<file path="src/rtl/drive_mode_controller_if.sv">
// Bundle between the drive-mode controller, the mode FSMs / driver inputs and the display/motor side.
// master drives the driver and mode-FSM signals; slave is the controller that owns the architectural outputs.
interface drive_mode_controller_if #(
    parameter int MILE_W = 16
);
    logic              power_btn;
    logic [1:0]        mode_sel;
    logic              clutch;
    logic              brake;
    logic              throttle;
    logic              rgs;
    logic              left;
    logic              right;

    logic              man_next_power;
    logic              semi_next_power;
    logic              auto_next_power;
    logic [1:0]        man_next_state;
    logic [1:0]        semi_next_state;
    logic [1:0]        auto_next_state;
    logic [3:0]        man_next_moving_state;
    logic [3:0]        semi_next_moving_state;
    logic [3:0]        auto_next_moving_state;
    logic              man_left_light;
    logic              man_right_light;
    logic              semi_left_light;
    logic              semi_right_light;
    logic              auto_left_light;
    logic              auto_right_light;

    logic              power;
    logic [1:0]        state;
    logic [3:0]        moving_state;
    logic [1:0]        mode;
    logic              turn_left_light;
    logic              turn_right_light;
    logic              idle_warn;
    logic [MILE_W-1:0] mileage;

    modport master (
        output power_btn, mode_sel, clutch, brake, throttle, rgs, left, right,
               man_next_power, semi_next_power, auto_next_power,
               man_next_state, semi_next_state, auto_next_state,
               man_next_moving_state, semi_next_moving_state, auto_next_moving_state,
               man_left_light, man_right_light, semi_left_light, semi_right_light,
               auto_left_light, auto_right_light,
        input  power, state, moving_state, mode, turn_left_light, turn_right_light,
               idle_warn, mileage
    );

    modport slave (
        input  power_btn, mode_sel, clutch, brake, throttle, rgs, left, right,
               man_next_power, semi_next_power, auto_next_power,
               man_next_state, semi_next_state, auto_next_state,
               man_next_moving_state, semi_next_moving_state, auto_next_moving_state,
               man_left_light, man_right_light, semi_left_light, semi_right_light,
               auto_left_light, auto_right_light,
        output power, state, moving_state, mode, turn_left_light, turn_right_light,
               idle_warn, mileage
    );
endinterface

</file>
<file path="src/rtl/drive_mode_controller.sv">
// Top-level driving-state sequencer: registers the selected mode FSM's outputs and owns
// power long-press, mode-selection lock, inactivity auto-off and the mileage counter.
module drive_mode_controller #(
    parameter int POWER_HOLD   = 100000000,
    parameter int IDLE_TIMEOUT = 500000000,
    parameter int WARN_CYCLES  = 200000000,
    parameter int MILE_TICK    = 100000000,
    parameter int MILE_W       = 16
) (
    input  logic                      clk,
    input  logic                      rst,
    drive_mode_controller_if.slave    bus
);
    typedef enum logic [1:0] {
        ST_NSTART = 2'b00,
        ST_START  = 2'b01,
        ST_MOVING = 2'b10
    } drive_state_e;

    localparam logic [3:0] NON_MOVING    = 4'b0000;
    localparam logic [1:0] MODE_RESERVED = 2'b11;

    localparam int HOLD_W = $clog2(POWER_HOLD + 1);
    localparam int IDLE_W = $clog2(IDLE_TIMEOUT + 1);
    localparam int TICK_W = $clog2(MILE_TICK + 1);

    localparam logic [HOLD_W-1:0] HOLD_LAST  = HOLD_W'(POWER_HOLD - 1);
    localparam logic [IDLE_W-1:0] IDLE_LAST  = IDLE_W'(IDLE_TIMEOUT - 1);
    localparam logic [IDLE_W-1:0] WARN_START = IDLE_W'(IDLE_TIMEOUT - WARN_CYCLES);
    localparam logic [TICK_W-1:0] TICK_LAST  = TICK_W'(MILE_TICK - 1);

    logic              power_q,   power_d;
    drive_state_e      state_q,   state_d;
    logic [3:0]        moving_q,  moving_d;
    logic [1:0]        mode_q,    mode_d;
    logic              left_q,    left_d;
    logic              right_q,   right_d;
    logic              warn_q,    warn_d;
    logic [MILE_W-1:0] mileage_q, mileage_d;
    logic [HOLD_W-1:0] hold_q,    hold_d;
    logic              armed_q,   armed_d;
    logic [IDLE_W-1:0] idle_q,    idle_d;
    logic [TICK_W-1:0] tick_q,    tick_d;

    logic       toggle;
    logic       activity;
    logic       idle_inc;
    logic       timeout;
    logic       moving_tick;
    logic       sel_power;
    logic [1:0] sel_state;
    logic [3:0] sel_moving;
    logic       sel_left;
    logic       sel_right;

    assign activity = bus.clutch | bus.brake | bus.throttle | bus.rgs |
                      bus.left | bus.right | bus.power_btn;
    assign idle_inc    = power_q && (state_q != ST_MOVING) && !activity;
    assign timeout     = idle_inc && (idle_q == IDLE_LAST);
    assign moving_tick = power_q && (state_q == ST_MOVING) && (moving_q != NON_MOVING);

    always_comb begin
        sel_power  = bus.man_next_power;
        sel_state  = bus.man_next_state;
        sel_moving = bus.man_next_moving_state;
        sel_left   = bus.man_left_light;
        sel_right  = bus.man_right_light;
        case (mode_q)
            2'b01: begin
                sel_power  = bus.semi_next_power;
                sel_state  = bus.semi_next_state;
                sel_moving = bus.semi_next_moving_state;
                sel_left   = bus.semi_left_light;
                sel_right  = bus.semi_right_light;
            end
            2'b10: begin
                sel_power  = bus.auto_next_power;
                sel_state  = bus.auto_next_state;
                sel_moving = bus.auto_next_moving_state;
                sel_left   = bus.auto_left_light;
                sel_right  = bus.auto_right_light;
            end
            default: ;
        endcase
    end

    // Long press: one toggle per press; the button must be released before it can arm again.
    always_comb begin
        hold_d  = hold_q;
        armed_d = armed_q;
        toggle  = 1'b0;
        if (!bus.power_btn) begin
            hold_d  = '0;
            armed_d = 1'b1;
        end else if (armed_q) begin
            if (hold_q == HOLD_LAST) begin
                toggle  = 1'b1;
                hold_d  = '0;
                armed_d = 1'b0;
            end else begin
                hold_d = hold_q + HOLD_W'(1);
            end
        end
    end

    always_comb begin
        power_d   = power_q;
        state_d   = state_q;
        moving_d  = moving_q;
        mode_d    = mode_q;
        left_d    = left_q;
        right_d   = right_q;
        mileage_d = mileage_q;
        tick_d    = tick_q;
        if (!power_q) begin
            if (toggle) begin
                power_d  = 1'b1;
                state_d  = ST_NSTART;
                moving_d = NON_MOVING;
                left_d   = 1'b0;
                right_d  = 1'b0;
            end
        end else begin
            if (moving_tick) begin
                if (tick_q == TICK_LAST) begin
                    tick_d = '0;
                    if (mileage_q != '1) begin
                        mileage_d = mileage_q + MILE_W'(1);
                    end
                end else begin
                    tick_d = tick_q + TICK_W'(1);
                end
            end
            if (toggle || timeout) begin
                power_d  = 1'b0;
                state_d  = ST_NSTART;
                moving_d = NON_MOVING;
                left_d   = 1'b0;
                right_d  = 1'b0;
            end else if ((state_q == ST_NSTART) && (bus.mode_sel != mode_q) &&
                         (bus.mode_sel != MODE_RESERVED)) begin
                mode_d   = bus.mode_sel;
                state_d  = ST_NSTART;
                moving_d = NON_MOVING;
                left_d   = 1'b0;
                right_d  = 1'b0;
            end else if (!sel_power) begin
                power_d  = 1'b0;
                state_d  = ST_NSTART;
                moving_d = NON_MOVING;
                left_d   = 1'b0;
                right_d  = 1'b0;
            end else begin
                state_d  = drive_state_e'(sel_state);
                moving_d = sel_moving;
                left_d   = sel_left;
                right_d  = sel_right;
            end
        end
        // Warning follows the count it will hold after this edge, so it drops together with power.
        idle_d = (power_d && idle_inc) ? idle_q + IDLE_W'(1) : '0;
        warn_d = power_d && (idle_d >= WARN_START);
    end

    always_ff @(posedge clk) begin
        if (!rst) begin
            power_q   <= 1'b0;
            state_q   <= ST_NSTART;
            moving_q  <= NON_MOVING;
            mode_q    <= 2'b00;
            left_q    <= 1'b0;
            right_q   <= 1'b0;
            warn_q    <= 1'b0;
            mileage_q <= '0;
            hold_q    <= '0;
            armed_q   <= 1'b1;
            idle_q    <= '0;
            tick_q    <= '0;
        end else begin
            power_q   <= power_d;
            state_q   <= state_d;
            moving_q  <= moving_d;
            mode_q    <= mode_d;
            left_q    <= left_d;
            right_q   <= right_d;
            warn_q    <= warn_d;
            mileage_q <= mileage_d;
            hold_q    <= hold_d;
            armed_q   <= armed_d;
            idle_q    <= idle_d;
            tick_q    <= tick_d;
        end
    end

    assign bus.power            = power_q;
    assign bus.state            = state_q;
    assign bus.moving_state     = moving_q;
    assign bus.mode             = mode_q;
    assign bus.turn_left_light  = left_q;
    assign bus.turn_right_light = right_q;
    assign bus.idle_warn        = warn_q;
    assign bus.mileage          = mileage_q;
endmodule

</file>
<file path="src/flat_wrapper.sv">
// flat-port wrapper written by rule: the top's interface ports become plain ports
module drive_mode_controller_flat 
#(
    parameter int POWER_HOLD   = 100000000,
    parameter int IDLE_TIMEOUT = 500000000,
    parameter int WARN_CYCLES  = 200000000,
    parameter int MILE_TICK    = 100000000,
    parameter int MILE_W       = 16
)
  (clk, rst, bus_power_btn, bus_mode_sel, bus_clutch, bus_brake, bus_throttle, bus_rgs, bus_left, bus_right, bus_man_next_power, bus_semi_next_power, bus_auto_next_power, bus_man_next_state, bus_semi_next_state, bus_auto_next_state, bus_man_next_moving_state, bus_semi_next_moving_state, bus_auto_next_moving_state, bus_man_left_light, bus_man_right_light, bus_semi_left_light, bus_semi_right_light, bus_auto_left_light, bus_auto_right_light, bus_power, bus_state, bus_moving_state, bus_mode, bus_turn_left_light, bus_turn_right_light, bus_idle_warn, bus_mileage);
  drive_mode_controller_if #(.MILE_W(MILE_W)) bus_i ();
  input  logic clk;
  input  logic rst;
  input wire logic [$bits(bus_i.power_btn)-1:0] bus_power_btn;
  input wire logic [$bits(bus_i.mode_sel)-1:0] bus_mode_sel;
  input wire logic [$bits(bus_i.clutch)-1:0] bus_clutch;
  input wire logic [$bits(bus_i.brake)-1:0] bus_brake;
  input wire logic [$bits(bus_i.throttle)-1:0] bus_throttle;
  input wire logic [$bits(bus_i.rgs)-1:0] bus_rgs;
  input wire logic [$bits(bus_i.left)-1:0] bus_left;
  input wire logic [$bits(bus_i.right)-1:0] bus_right;
  input wire logic [$bits(bus_i.man_next_power)-1:0] bus_man_next_power;
  input wire logic [$bits(bus_i.semi_next_power)-1:0] bus_semi_next_power;
  input wire logic [$bits(bus_i.auto_next_power)-1:0] bus_auto_next_power;
  input wire logic [$bits(bus_i.man_next_state)-1:0] bus_man_next_state;
  input wire logic [$bits(bus_i.semi_next_state)-1:0] bus_semi_next_state;
  input wire logic [$bits(bus_i.auto_next_state)-1:0] bus_auto_next_state;
  input wire logic [$bits(bus_i.man_next_moving_state)-1:0] bus_man_next_moving_state;
  input wire logic [$bits(bus_i.semi_next_moving_state)-1:0] bus_semi_next_moving_state;
  input wire logic [$bits(bus_i.auto_next_moving_state)-1:0] bus_auto_next_moving_state;
  input wire logic [$bits(bus_i.man_left_light)-1:0] bus_man_left_light;
  input wire logic [$bits(bus_i.man_right_light)-1:0] bus_man_right_light;
  input wire logic [$bits(bus_i.semi_left_light)-1:0] bus_semi_left_light;
  input wire logic [$bits(bus_i.semi_right_light)-1:0] bus_semi_right_light;
  input wire logic [$bits(bus_i.auto_left_light)-1:0] bus_auto_left_light;
  input wire logic [$bits(bus_i.auto_right_light)-1:0] bus_auto_right_light;
  output wire logic [$bits(bus_i.power)-1:0] bus_power;
  output wire logic [$bits(bus_i.state)-1:0] bus_state;
  output wire logic [$bits(bus_i.moving_state)-1:0] bus_moving_state;
  output wire logic [$bits(bus_i.mode)-1:0] bus_mode;
  output wire logic [$bits(bus_i.turn_left_light)-1:0] bus_turn_left_light;
  output wire logic [$bits(bus_i.turn_right_light)-1:0] bus_turn_right_light;
  output wire logic [$bits(bus_i.idle_warn)-1:0] bus_idle_warn;
  output wire logic [$bits(bus_i.mileage)-1:0] bus_mileage;
  assign bus_i.power_btn = bus_power_btn;
  assign bus_i.mode_sel = bus_mode_sel;
  assign bus_i.clutch = bus_clutch;
  assign bus_i.brake = bus_brake;
  assign bus_i.throttle = bus_throttle;
  assign bus_i.rgs = bus_rgs;
  assign bus_i.left = bus_left;
  assign bus_i.right = bus_right;
  assign bus_i.man_next_power = bus_man_next_power;
  assign bus_i.semi_next_power = bus_semi_next_power;
  assign bus_i.auto_next_power = bus_auto_next_power;
  assign bus_i.man_next_state = bus_man_next_state;
  assign bus_i.semi_next_state = bus_semi_next_state;
  assign bus_i.auto_next_state = bus_auto_next_state;
  assign bus_i.man_next_moving_state = bus_man_next_moving_state;
  assign bus_i.semi_next_moving_state = bus_semi_next_moving_state;
  assign bus_i.auto_next_moving_state = bus_auto_next_moving_state;
  assign bus_i.man_left_light = bus_man_left_light;
  assign bus_i.man_right_light = bus_man_right_light;
  assign bus_i.semi_left_light = bus_semi_left_light;
  assign bus_i.semi_right_light = bus_semi_right_light;
  assign bus_i.auto_left_light = bus_auto_left_light;
  assign bus_i.auto_right_light = bus_auto_right_light;
  assign bus_power = bus_i.power;
  assign bus_state = bus_i.state;
  assign bus_moving_state = bus_i.moving_state;
  assign bus_mode = bus_i.mode;
  assign bus_turn_left_light = bus_i.turn_left_light;
  assign bus_turn_right_light = bus_i.turn_right_light;
  assign bus_idle_warn = bus_i.idle_warn;
  assign bus_mileage = bus_i.mileage;
  drive_mode_controller #(.POWER_HOLD(POWER_HOLD), .IDLE_TIMEOUT(IDLE_TIMEOUT), .WARN_CYCLES(WARN_CYCLES), .MILE_TICK(MILE_TICK), .MILE_W(MILE_W)) u_core (.clk(clk), .rst(rst), .bus(bus_i));
endmodule
</file>
<file path="config.mk">
export PLATFORM = asap7
export DESIGN_NAME = drive_mode_controller_flat
export DESIGN_NICKNAME = d
export VERILOG_FILES = /design/src/rtl/drive_mode_controller_if.sv /design/src/rtl/drive_mode_controller.sv /design/src/flat_wrapper.sv
export SDC_FILE = /design/constraint.sdc
export NUM_CORES = 1
export LEC_CHECK = 0
export BUFFER_PORTS_ARGS = -buffer_cell BUFx4_ASAP7_75t_R
export CORE_ASPECT_RATIO = 1.75
export CORE_MARGIN = 0.75
export CORE_UTILIZATION = 35
export CORNER = TC
export CTS_CLUSTER_DIAMETER = 8
export DETAILED_ROUTE_END_ITERATION = 7
export GPL_ROUTABILITY_DRIVEN = 0
export SYNTH_ARGS = -nofsm -noshare
export SYNTH_HDL_FRONTEND = slang
export SYNTH_SLANG_ARGS = --single-unit
</file>
<file path="constraint.sdc">
# times in ps, capacitances in fF
create_clock -name clk -period 400 [get_ports clk]
set_input_delay 60 -clock clk [delete_from_list [all_inputs] [get_ports clk]]
set_output_delay 60 -clock clk [all_outputs]
set_load 2 [all_outputs]
</file>
==> metrics, run 1 <==
Clock Pin Slew Worst Setup and Hold Paths 36 ps; CP Launch Point u_core.idle_q[10]; num rows 74; Hold Vio Cnt, Final 0; Mapped Area 81.2 um^2; non-filler cells, final 854; DR DRC count 0; DR vias/cell 6.60; Yosys warnings 1; IO Count 66; worst-skew pair later-pin latency 70 ps; Int Pwr 469 uW; r2r endpoint u_core.idle_q[26]; drt initial violations 70; fill cell count 1121; CTS H-Tree Depth 3; top cell type's share of synthesized area 40.2%; top-count cell post-synth DFFHQNx1; Sequential Power Share 55.3%; cts hold-fix bufs 0; GRT M2 Usage 12.3%; clock skew 6.82 ps; RR Startpoint u_core.idle_q[10]; CP startpoint kind flop; Synth Flop Type DFFHQNx1; Bufs on Longest Clock Path 2; final setup fails 0; # placed instances 836; fin nets 739; gr busiest metal M3; switching power 126 uW; DR pass1 iterations 3; die height 21.6 um; Initial Utilization 35.3%; top post-synthesis cells by area DFFHQNx1 40%, AND3x1 5.9%, XOR2x2 5.1%; CTS root buffer BUFx4; Hold Slack 43.7 ps; drt total wl 1.52 mm; Tcrit/Tclk final 97.6%; clock power share 41.0%; CP arrival 446 ps; HP Class in2reg; Final ANT Viol Nets 0; grt M4 use 1.62%; setup ws final 9.45 ps; Detailed Place HPWL 1.16 mm; Crit path required time 456 ps; I/O Buffers 65; Die W 13.0 um; largest net degree at the start of global routing 45; crit end category flop; total grt overflow 0; fraction of layout cells with a size suffix above 1 32.9%; Core Region 230 um^2; Avg Synthesized Cell Area 0.131 um^2; n_diodes 0; fin util 41.6%; worst slew pin tran 94.0 ps; CP Capture Point u_core.idle_q[26]; synth unique cells 31; Comb power frac 3.7%; vias in the first global route 5745; Pleak 0.0939 uW; first-pass GRT wire length 2.44 mm; CP Class reg2reg; Max-Cap Viols 0; fmax 2.56 GHz; post-synthesis sequential area ratio 40.2%; Max VDD drop 0.00285 V; TritonCTS Buffers 9; HP Start rst; RSZ-0062 raised after global routing no; DR WL/cell 1.78 um; reg2reg path depth 7; fraction of registers with async set/reset 0%; Syn Nets 659; die area 282 um^2; sw frac 21.2%; Via Count 5637; status finished, final reports clean; max-slew violations 0; Tot Pwr 595 uW; cell taking the most area after synthesis DFFHQNx1; Tmin final 391 ps; Area Growth Syn to Fin 17.7%; Hold Path Cell Cnt 2; pre-CTS WS 6.25 ps; pwr dens 6230 nW/um^2; # clock sinks 112; max_slew headroom 70.6%; grt M3 use 15.9%; Syn Inst Count 621; TritonCTS clock tree done; Worst Path Max Fanout 6; R2R setup slack 9 ps; Synth Register Bits 112; top post-synthesis cells by count 112 x DFFHQNx1, 55 x AND3x1, 55 x INVx1; total track usage 6.61%
## final cells by class
cell class | instances | area, um^2 | area share [%]
Clock buffer | 14 | 2.46 | 2.58
Clock inverter | 2 | 0.219 | 0.229
Inverter | 55 | 2.41 | 2.52
Multi-Input combinational cell | 428 | 44.2 | 46.3
Sequential cell | 112 | 32.7 | 34.2
Tap cell | 148 | 4.32 | 4.52
Timing Repair Buffer | 95 | 9.26 | 9.69
## metal layers
metal	up-vias	routed length (um)	part of all wire, %
M1	2345	-	-
M2	3053	545	36
M3	195	851	56
M4	44	77	5.1
M5	0	44	2.9
M6	0	0	0
M7	-	0	0
## what timing repair did
action | CTS | global route
endpoints found under the setup margin | 0 | 4
endpoints found under the hold margin | 0 | 0
setup buffers | 0 | 1
resized for setup | 0 | 0
## power by group through the flow
stage          Combinational (uW)  Clock (uW)  Sequential (uW)
2_1_floorplan                10.6           0              344
3_3_place_gp                 21.8           0              344
3_5_place_dp                 21.9           0              344
4_1_cts                      21.9         246              329
5_1_grt                      23.0         255              329
6_report                     21.9         244              329
## logic make-up after synthesis
group	share of synthesized area [%]
and+or+nand+nor	35.2
DFF	40.2
buffers and inverters	5.43
xor gates and xnor gates	6.92
AOI/OAI and AO/OA	12.2
## flip-flops by register name (all words and copies together) (netlist names)
| name | count |
|---|---|
| u_core.bus.turn_right_light | 1 |
| u_core.bus.mode | 2 |
| u_core.bus.idle_warn | 1 |
| u_core.hold_q | 27 |
| u_core.bus.state | 2 |
| u_core.bus.mileage | 16 |
| u_core.idle_q | 29 |
| u_core.tick_q | 27 |
| u_core.armed_q | 1 |
| u_core.bus.moving_state | 4 |
| u_core.bus.power | 1 |
| u_core.bus.turn_left_light | 1 |
## cells in the final DEF (no fill, tap or decap), types with 2 or more instances in the layout
cell	synthesis	routed
DFFHQNx1	112	112
BUFx4	1	74
INVx1	55	55
AND3x1	55	55
NAND2x1	46	46
OR3x1	38	38
AND2x2	37	37
OR4x1	32	32
OAI21x1	30	30
BUFx3	0	30
AND4x1	26	26
XOR2x2	26	26
AO21x1	24	24
OR2x2	22	22
NOR2x1	19	19
OR5x1	15	15
OA211x2	13	13
XNOR2x2	9	9
OAI22x1	8	8
OA21x2	5	6
AND5x1	4	4
NOR3x1	4	4
AND4x2	3	3
BUFx24	0	3
AOI211x1	2	2
OR4x2	2	2
AO32x1	2	2
BUFx4f	0	2
## worst min-delay path by stage
stage	to	slack [ps]
after floorplan	u_core.bus.mileage[14]	58
after global placement	u_core.bus.mileage[14]	61
after detailed placement	u_core.bus.mileage[14]	62
after CTS	u_core.tick_q[0]	42
after global routing	u_core.tick_q[0]	42
final	u_core.tick_q[0]	44
## metrics by stage
stage               instance area [um^2]  setup TNS (ps)
floorplan                           81.2           -17.1
global placement                    92.6               0
detailed placement                  92.6               0
CTS                                 95.3               0
global route                        95.5               0
finish                              95.5               0
## critical path, cell delays in order, from the launching register on
cell and delay (ps):
DFFHQNx1 59, OR5x1 56, OR5x1 50, OR4x2 56, OR4x2 49, OR3x1 40
XOR2x2 38, AND3x2 27
(Power assumes the default switching activity.)
==> run 2, diff against run 1 <==
--- a/config.mk
+++ b/config.mk
@@ -8,11 +8,12 @@
 export BUFFER_PORTS_ARGS = -buffer_cell BUFx4_ASAP7_75t_R
 export CORE_ASPECT_RATIO = 1.75
 export CORE_MARGIN = 0.75
-export CORE_UTILIZATION = 35
+export CORE_UTILIZATION = 54
 export CORNER = TC
 export CTS_CLUSTER_DIAMETER = 8
 export DETAILED_ROUTE_END_ITERATION = 7
 export GPL_ROUTABILITY_DRIVEN = 0
+export PLACE_DENSITY = 0.79
 export SYNTH_ARGS = -nofsm -noshare
 export SYNTH_HDL_FRONTEND = slang
 export SYNTH_SLANG_ARGS = --single-unit
==> constraint.sdc (replaced) <==
# times in ps, capacitances in fF
create_clock -name clk -period 326 [get_ports clk]
set_input_delay 48.9 -clock clk [delete_from_list [all_inputs] [get_ports clk]]
set_output_delay 48.9 -clock clk [all_outputs]
set_load 2 [all_outputs]
==> run 2 against run 1 <==
Effect of this change:
- the run now ends with negative setup slack unresolved
- critical path type unchanged
- non-clock buffer count increased by 124
- hold slack got worse by 27 ps
- design area increased by 11%
- register-to-register slack got worse by 58 ps
- sequential share of layout area decreased by 3.4 points
- flip-flop and latch count unchanged
- first-iteration DRC count increased by 120%
- global-route usage increased by 3.9 points
- via count increased by 12%
==> metrics, run 2 (synthesis gave the netlist of run 1 again) <==
CP Launch Point u_core.idle_q[9]; largest net degree at the start of global routing 34 (-24%); Core Region 147 um^2 (-36%); fin nets 862 (+17%); GRT M2 Usage 18.8% (+6.5 points); CTS root buffer BUFx4; reg2reg path depth 8 (+1); fraction of layout cells with a size suffix above 1 43.1% (+10 points); fin util 72.2% (+31 points); status finished, violations left; CP Class reg2reg; Via Count 6301 (+12%); RR Startpoint u_core.idle_q[9]; TritonCTS clock tree done; IO Count 66 (unchanged); # clock sinks 112 (unchanged); Final ANT Viol Nets 0 (unchanged); DR DRC count 0 (unchanged); grt M3 use 26.2% (+10 points); r2r endpoint u_core.bus.idle_warn; setup ws final -49.0 ps (-58.5 ps); Biggest register u_core.idle_q; CP Capture Point u_core.bus.idle_warn; Pleak 0.121 uW (+29%); Detailed Place HPWL 1.19 mm (+2.8%); commonest non-fill, non-tap cells in the layout 145 x BUFx3, 112 x DFFHQNx1, 74 x BUFx4, 54 x INVx1, 54 x AND3x1; Setup TNS Final -858 ps (-858 ps); clock skew 7.75 ps (+0.928 ps); CTS H-Tree Depth 3 (unchanged); RSZ-0062 raised after global routing yes; Max-Cap Viols 0 (unchanged); DR WL/cell 1.68 um (-5.3%); Worst Path Max Fanout 4 (-2); DR pass1 iterations 4 (+1); vias in the first global route 6412 (+12%); Crit path required time 387 ps (-69 ps); fmax 2.67 GHz (+4.1%); most common cell after layout, fill and taps aside BUFx3; num rows 59 (-20%); max FFs per register 29 (unchanged); gr busiest metal M3; Tmin final 375 ps (-15.5 ps); Max VDD drop 0.00319 V (+12%); DR vias/cell 6.65 (+0.80%); Hold Vio Cnt, Final 0 (unchanged); Clock Pin Slew Worst Setup and Hold Paths 37 ps (+2 ps); Largest regs u_core.idle_q x29, u_core.hold_q x27, u_core.tick_q x27; HP Start rst; I/O Buffers 65 (unchanged); Initial Utilization 55.2% (+20 points); HP Class in2reg; fill cell count 724 (-35%); Bufs on Longest Clock Path 2 (unchanged); total grt overflow 0 (unchanged); die height 17.7 um (-18%); max_slew headroom 74.9% (+4.3 points); grt M4 use 2.16% (+0.54 points); worst slew pin tran 80.2 ps (-13.8 ps); drt initial violations 156 (+120%); first-pass GRT wire length 2.68 mm (+9.7%); max-slew violations 0 (unchanged); total track usage 10.5% (+3.9 points); Die W 10.8 um (-17%); Tcrit/Tclk final 115% (+17 points); n_diodes 0 (unchanged); CP arrival 436 ps (-11 ps); final setup fails 61 (+61); R2R setup slack -49 ps (-58 ps); Area Growth Syn to Fin 30.8%; pwr dens 6700 nW/um^2 (+7.6%); worst-skew pair later-pin latency 71 ps (about the same); drt total wl 1.59 mm (+5.0%); crit end category flop; die area 191 um^2 (-32%); TritonCTS Buffers 9 (unchanged); CP startpoint kind flop; failing checks negative setup slack
run 2: layout make-up:
type | instances | area [um^2] | area share [%]
tap | 118 | 3.44 | 3.24
clock inverter | 5 | 1.06 | 1.00
multi-input combinational | 427 | 44.2 | 41.6
clock buffer | 11 | 1.79 | 1.69
timing repair buffer | 219 | 20.6 | 19.4
inverter | 55 | 2.42 | 2.28
sequential | 112 | 32.7 | 30.8
run 2: metal layers:
metal / vias to the layer above / wire [um]
M1: 2589 / -
M2: 3389 / 515
M3: 265 / 962
M4: 58 / 77
M5: 0 / 39
M6: 0 / 0
M7: - / 0
run 2: metrics by stage:
stage	cell area [um^2]	instances	hold slack (ps)	worst slack, ps	total power [uW]
2_1_floorplan	81.3	621	58.2	-88.6	435
3_3_place_gp	99.6	893	62.2	-49.9	449
3_5_place_dp	99.6	893	61.9	-52.3	449
4_1_cts	105	934	15.5	-50.1	712
5_1_grt	106	947	15.4	-55.8	725
6_report	106	947	17.0	-49.0	712
run 2: critical path: stages (launching register included):
cell,delay [ps]
DFFHQNx1,60
OR5x1,54
OR5x1,46
OR4x2,51
BUFx3,22
OR4x1,41
XOR2x2,38
AO32x1,25
OA211x2,27
run 2: how the worst min path moves through the flow:
stage,cells after the start,end
after floorplan,1,u_core.bus.mileage[14]
final,2,u_core.bus.mileage[13]
after global routing,2,u_core.bus.mileage[13]
after global placement,1,u_core.bus.mileage[14]
after CTS,2,u_core.bus.mileage[13]
after detailed placement,1,u_core.bus.mileage[14]
run 2: power breakdown:
| group | internal, uW | switching (uW) | leakage (uW) | total [uW] |
|---|---|---|---|---|
| Combinational | 15.5 | 11.7 | 0.0932 | 27.2 |
| Clock | 125 | 156 | 0.00345 | 281 |
| Sequential | 403 | 0.198 | 0.0245 | 403 |
run 2: what timing repair did:
item,4_1_cts,5_1_grt
hold buffers,0,0
cloned,2,0
setup buffers,24,19
endpoints found under the setup margin,58,65
resized for setup,8,6
endpoints found under the hold margin,0,0
pin swaps,49,22
==> run 3, diff against run 2 <==
--- a/config.mk
+++ b/config.mk
@@ -6,14 +6,16 @@
 export NUM_CORES = 1
 export LEC_CHECK = 0
 export BUFFER_PORTS_ARGS = -buffer_cell BUFx4_ASAP7_75t_R
+export CELL_PAD_IN_SITES_DETAIL_PLACEMENT = 1
+export CELL_PAD_IN_SITES_GLOBAL_PLACEMENT = 1
 export CORE_ASPECT_RATIO = 1.75
 export CORE_MARGIN = 0.75
-export CORE_UTILIZATION = 54
+export CORE_UTILIZATION = 43
 export CORNER = TC
 export CTS_CLUSTER_DIAMETER = 8
 export DETAILED_ROUTE_END_ITERATION = 7
 export GPL_ROUTABILITY_DRIVEN = 0
-export PLACE_DENSITY = 0.79
+export PLACE_DENSITY_LB_ADDON = 0.1
 export SYNTH_ARGS = -nofsm -noshare
 export SYNTH_HDL_FRONTEND = slang
 export SYNTH_SLANG_ARGS = --single-unit
==> run 3 against run 2 <==
Effect of this change:
- the flow still finishes with violations (negative setup slack)
- worst setup slack got worse by 0.46 ps
- flip-flop and latch count did not move
- combinational power up 4%
- critical endpoint is now u_core.idle_q[26]
- largest power group unchanged
- highest routed layer unchanged
==> metrics, run 3 (synthesis gave the netlist of run 1 again) <==
CP Class reg2reg; TritonCTS clock tree done; non-filler cells, final 970 (+2.4%); M3 wire length 1.09 mm (+13%); CP arrival 431 ps (-5 ps); DR pass1 iterations 2 (-2); n_diodes 0 (unchanged); fin nets 871 (+1.0%); fmax 2.66 GHz (-0.12%); Hold Vio Cnt, Final 0 (unchanged); Core Region 188 um^2 (+28%); worst-skew pair later-pin latency 69 ps (-2 ps); drt initial violations 120 (-23%); Worst Path Max Fanout 3 (-1); Tmin final 375 ps (+0.458 ps); # clock sinks 112 (unchanged); TritonCTS Buffers 9 (unchanged); Largest regs u_core.idle_q x29, u_core.hold_q x27, u_core.tick_q x27; DR DRC count 0 (unchanged); I/O Buffers 65 (unchanged); failing checks negative setup slack; IO Count 66 (unchanged); Pleak 0.122 uW (+0.87%); pwr dens 6300 nW/um^2 (-6.1%); total track usage 9.86% (-0.63 points); Clock Pin Slew Worst Setup and Hold Paths 30 ps (-7 ps); die area 234 um^2 (+23%); fill cell count 1371 (+89%); Area Growth Syn to Fin 31.2%; fraction of layout cells with a size suffix above 1 43.5% (+0.48 points); clock skew 5.10 ps (-2.65 ps); Final ANT Viol Nets 0 (unchanged); crit end category flop; Biggest register u_core.idle_q; RSZ-0062 raised after global routing yes; Setup TNS Final -1237 ps (-378 ps); commonest non-fill, non-tap cells in the layout 152 x BUFx3, 112 x DFFHQNx1, 74 x BUFx4, 55 x AND3x1, 54 x INVx1; largest net degree at the start of global routing 34 (unchanged); Crit path required time 381 ps (-5 ps); M4 wire len 71 um (-7.8%); CTS root buffer BUFx4; DP Area 101 um^2 (+1.3%); max_slew headroom 73.2% (-1.7 points); Max VDD drop 0.00426 V (+34%); # placed instances 918 (+2.8%); final setup fails 59 (-3.3%); HP Class in2reg; CTS H-Tree Depth 3 (unchanged); max-slew violations 0 (unchanged); die height 19.7 um (+11%); Detailed Place HPWL 1.38 mm (+16%); DR WL/cell 1.85 um (+10%); Via Count 6253 (-0.76%); Tot Pwr 670 uW (-5.8%); vias in the first global route 6652 (+3.7%); first-pass GRT wire length 2.98 mm (+11%); worst slew pin tran 85.7 ps (+5.50 ps); most common cell after layout, fill and taps aside BUFx3; max FFs per register 29 (unchanged); Die W 11.9 um (+10%); wl on M2 584 um (+13%); Tcrit/Tclk final 115% (+0.14 points); status finished, violations left; drt total wl 1.80 mm (+13%); setup ws final -49.5 ps (-0.458 ps); total grt overflow 0 (unchanged); Bufs on Longest Clock Path 2 (unchanged); DR vias/cell 6.45 (-3.1%); num rows 67 (+14%); CP startpoint kind flop; Max-Cap Viols 0 (unchanged); cell area after layout 107 um^2 (+0.30%); Hold Slack 15.0 ps (-1.97 ps); Initial Utilization 43.3% (-12 points)
run 3: area by class of cell:
| class | instances | area, um^2 | area share [%] |
|---|---|---|---|
| inverter | 55 | 2.42 | 2.27 |
| sequential | 112 | 32.7 | 30.7 |
| timing repair buffer | 228 | 21.5 | 20.2 |
| multi-input combinational | 427 | 44.1 | 41.4 |
| tap | 134 | 3.91 | 3.67 |
| clock inverter | 1 | 0.0729 | 0.0684 |
| clock buffer | 13 | 1.84 | 1.72 |
run 3: per-layer routing:
layer  global-route usage [%]  part of all wire (%)  vias to the layer above
M7                          0                     0                        -
M6                          0                     0                        0
M1                          -                     -                     2605
M5                       2.92                   3.0                        0
M2                       17.7                    33                     3408
M4                       1.84                   4.0                       64
M3                       24.4                    60                      176
run 3: what timing repair did:
action / 4_1_cts / 5_1_grt
gates cloned: 4 / 0
pin swaps: 55 / 24
endpoints found under the setup margin: 70 / 70
resized for setup: 15 / 3
endpoints found under the hold margin: 0 / 0
hold buffers: 0 / 0
setup buffers: 21 / 16
run 3: metrics by stage:
stage               utilization (%)  worst slack, ps
global placement               53.8            -49.6
CTS                            56.1            -46.5
finish                         56.8            -49.5
detailed placement             53.8            -54.2
global route                   56.8            -53.8
floorplan                         -            -88.6
run 3: critical path, stage by stage (launching register included):
cell	delay, ps
DFFHQNx1	57
OR5x1	54
OR5x1	46
OR4x2	51
OR4x2	47
OR3x1	41
XOR2x2	39
AND3x2	27
run 3: path summary, 6_finish.rpt:
path | from | to | slack, ps | cells after the start
max | u_core.idle_q[10] | u_core.idle_q[26] | -49 | 7
min | rst | u_core.tick_q[0] | 15 | 2
max reg2reg | u_core.idle_q[10] | u_core.idle_q[26] | -49 | 7
min reg2reg | u_core.bus.mileage[14] | u_core.bus.mileage[14] | 63 | 1
run 3: power by group:
part           leakage [uW]  switching, uW  internal (uW)  total [uW]
Combinational        0.0951           12.2           16.1        28.3
Sequential           0.0245          0.190            404         404
Clock               0.00255            128            110         238
Total                 0.122            140            530         670
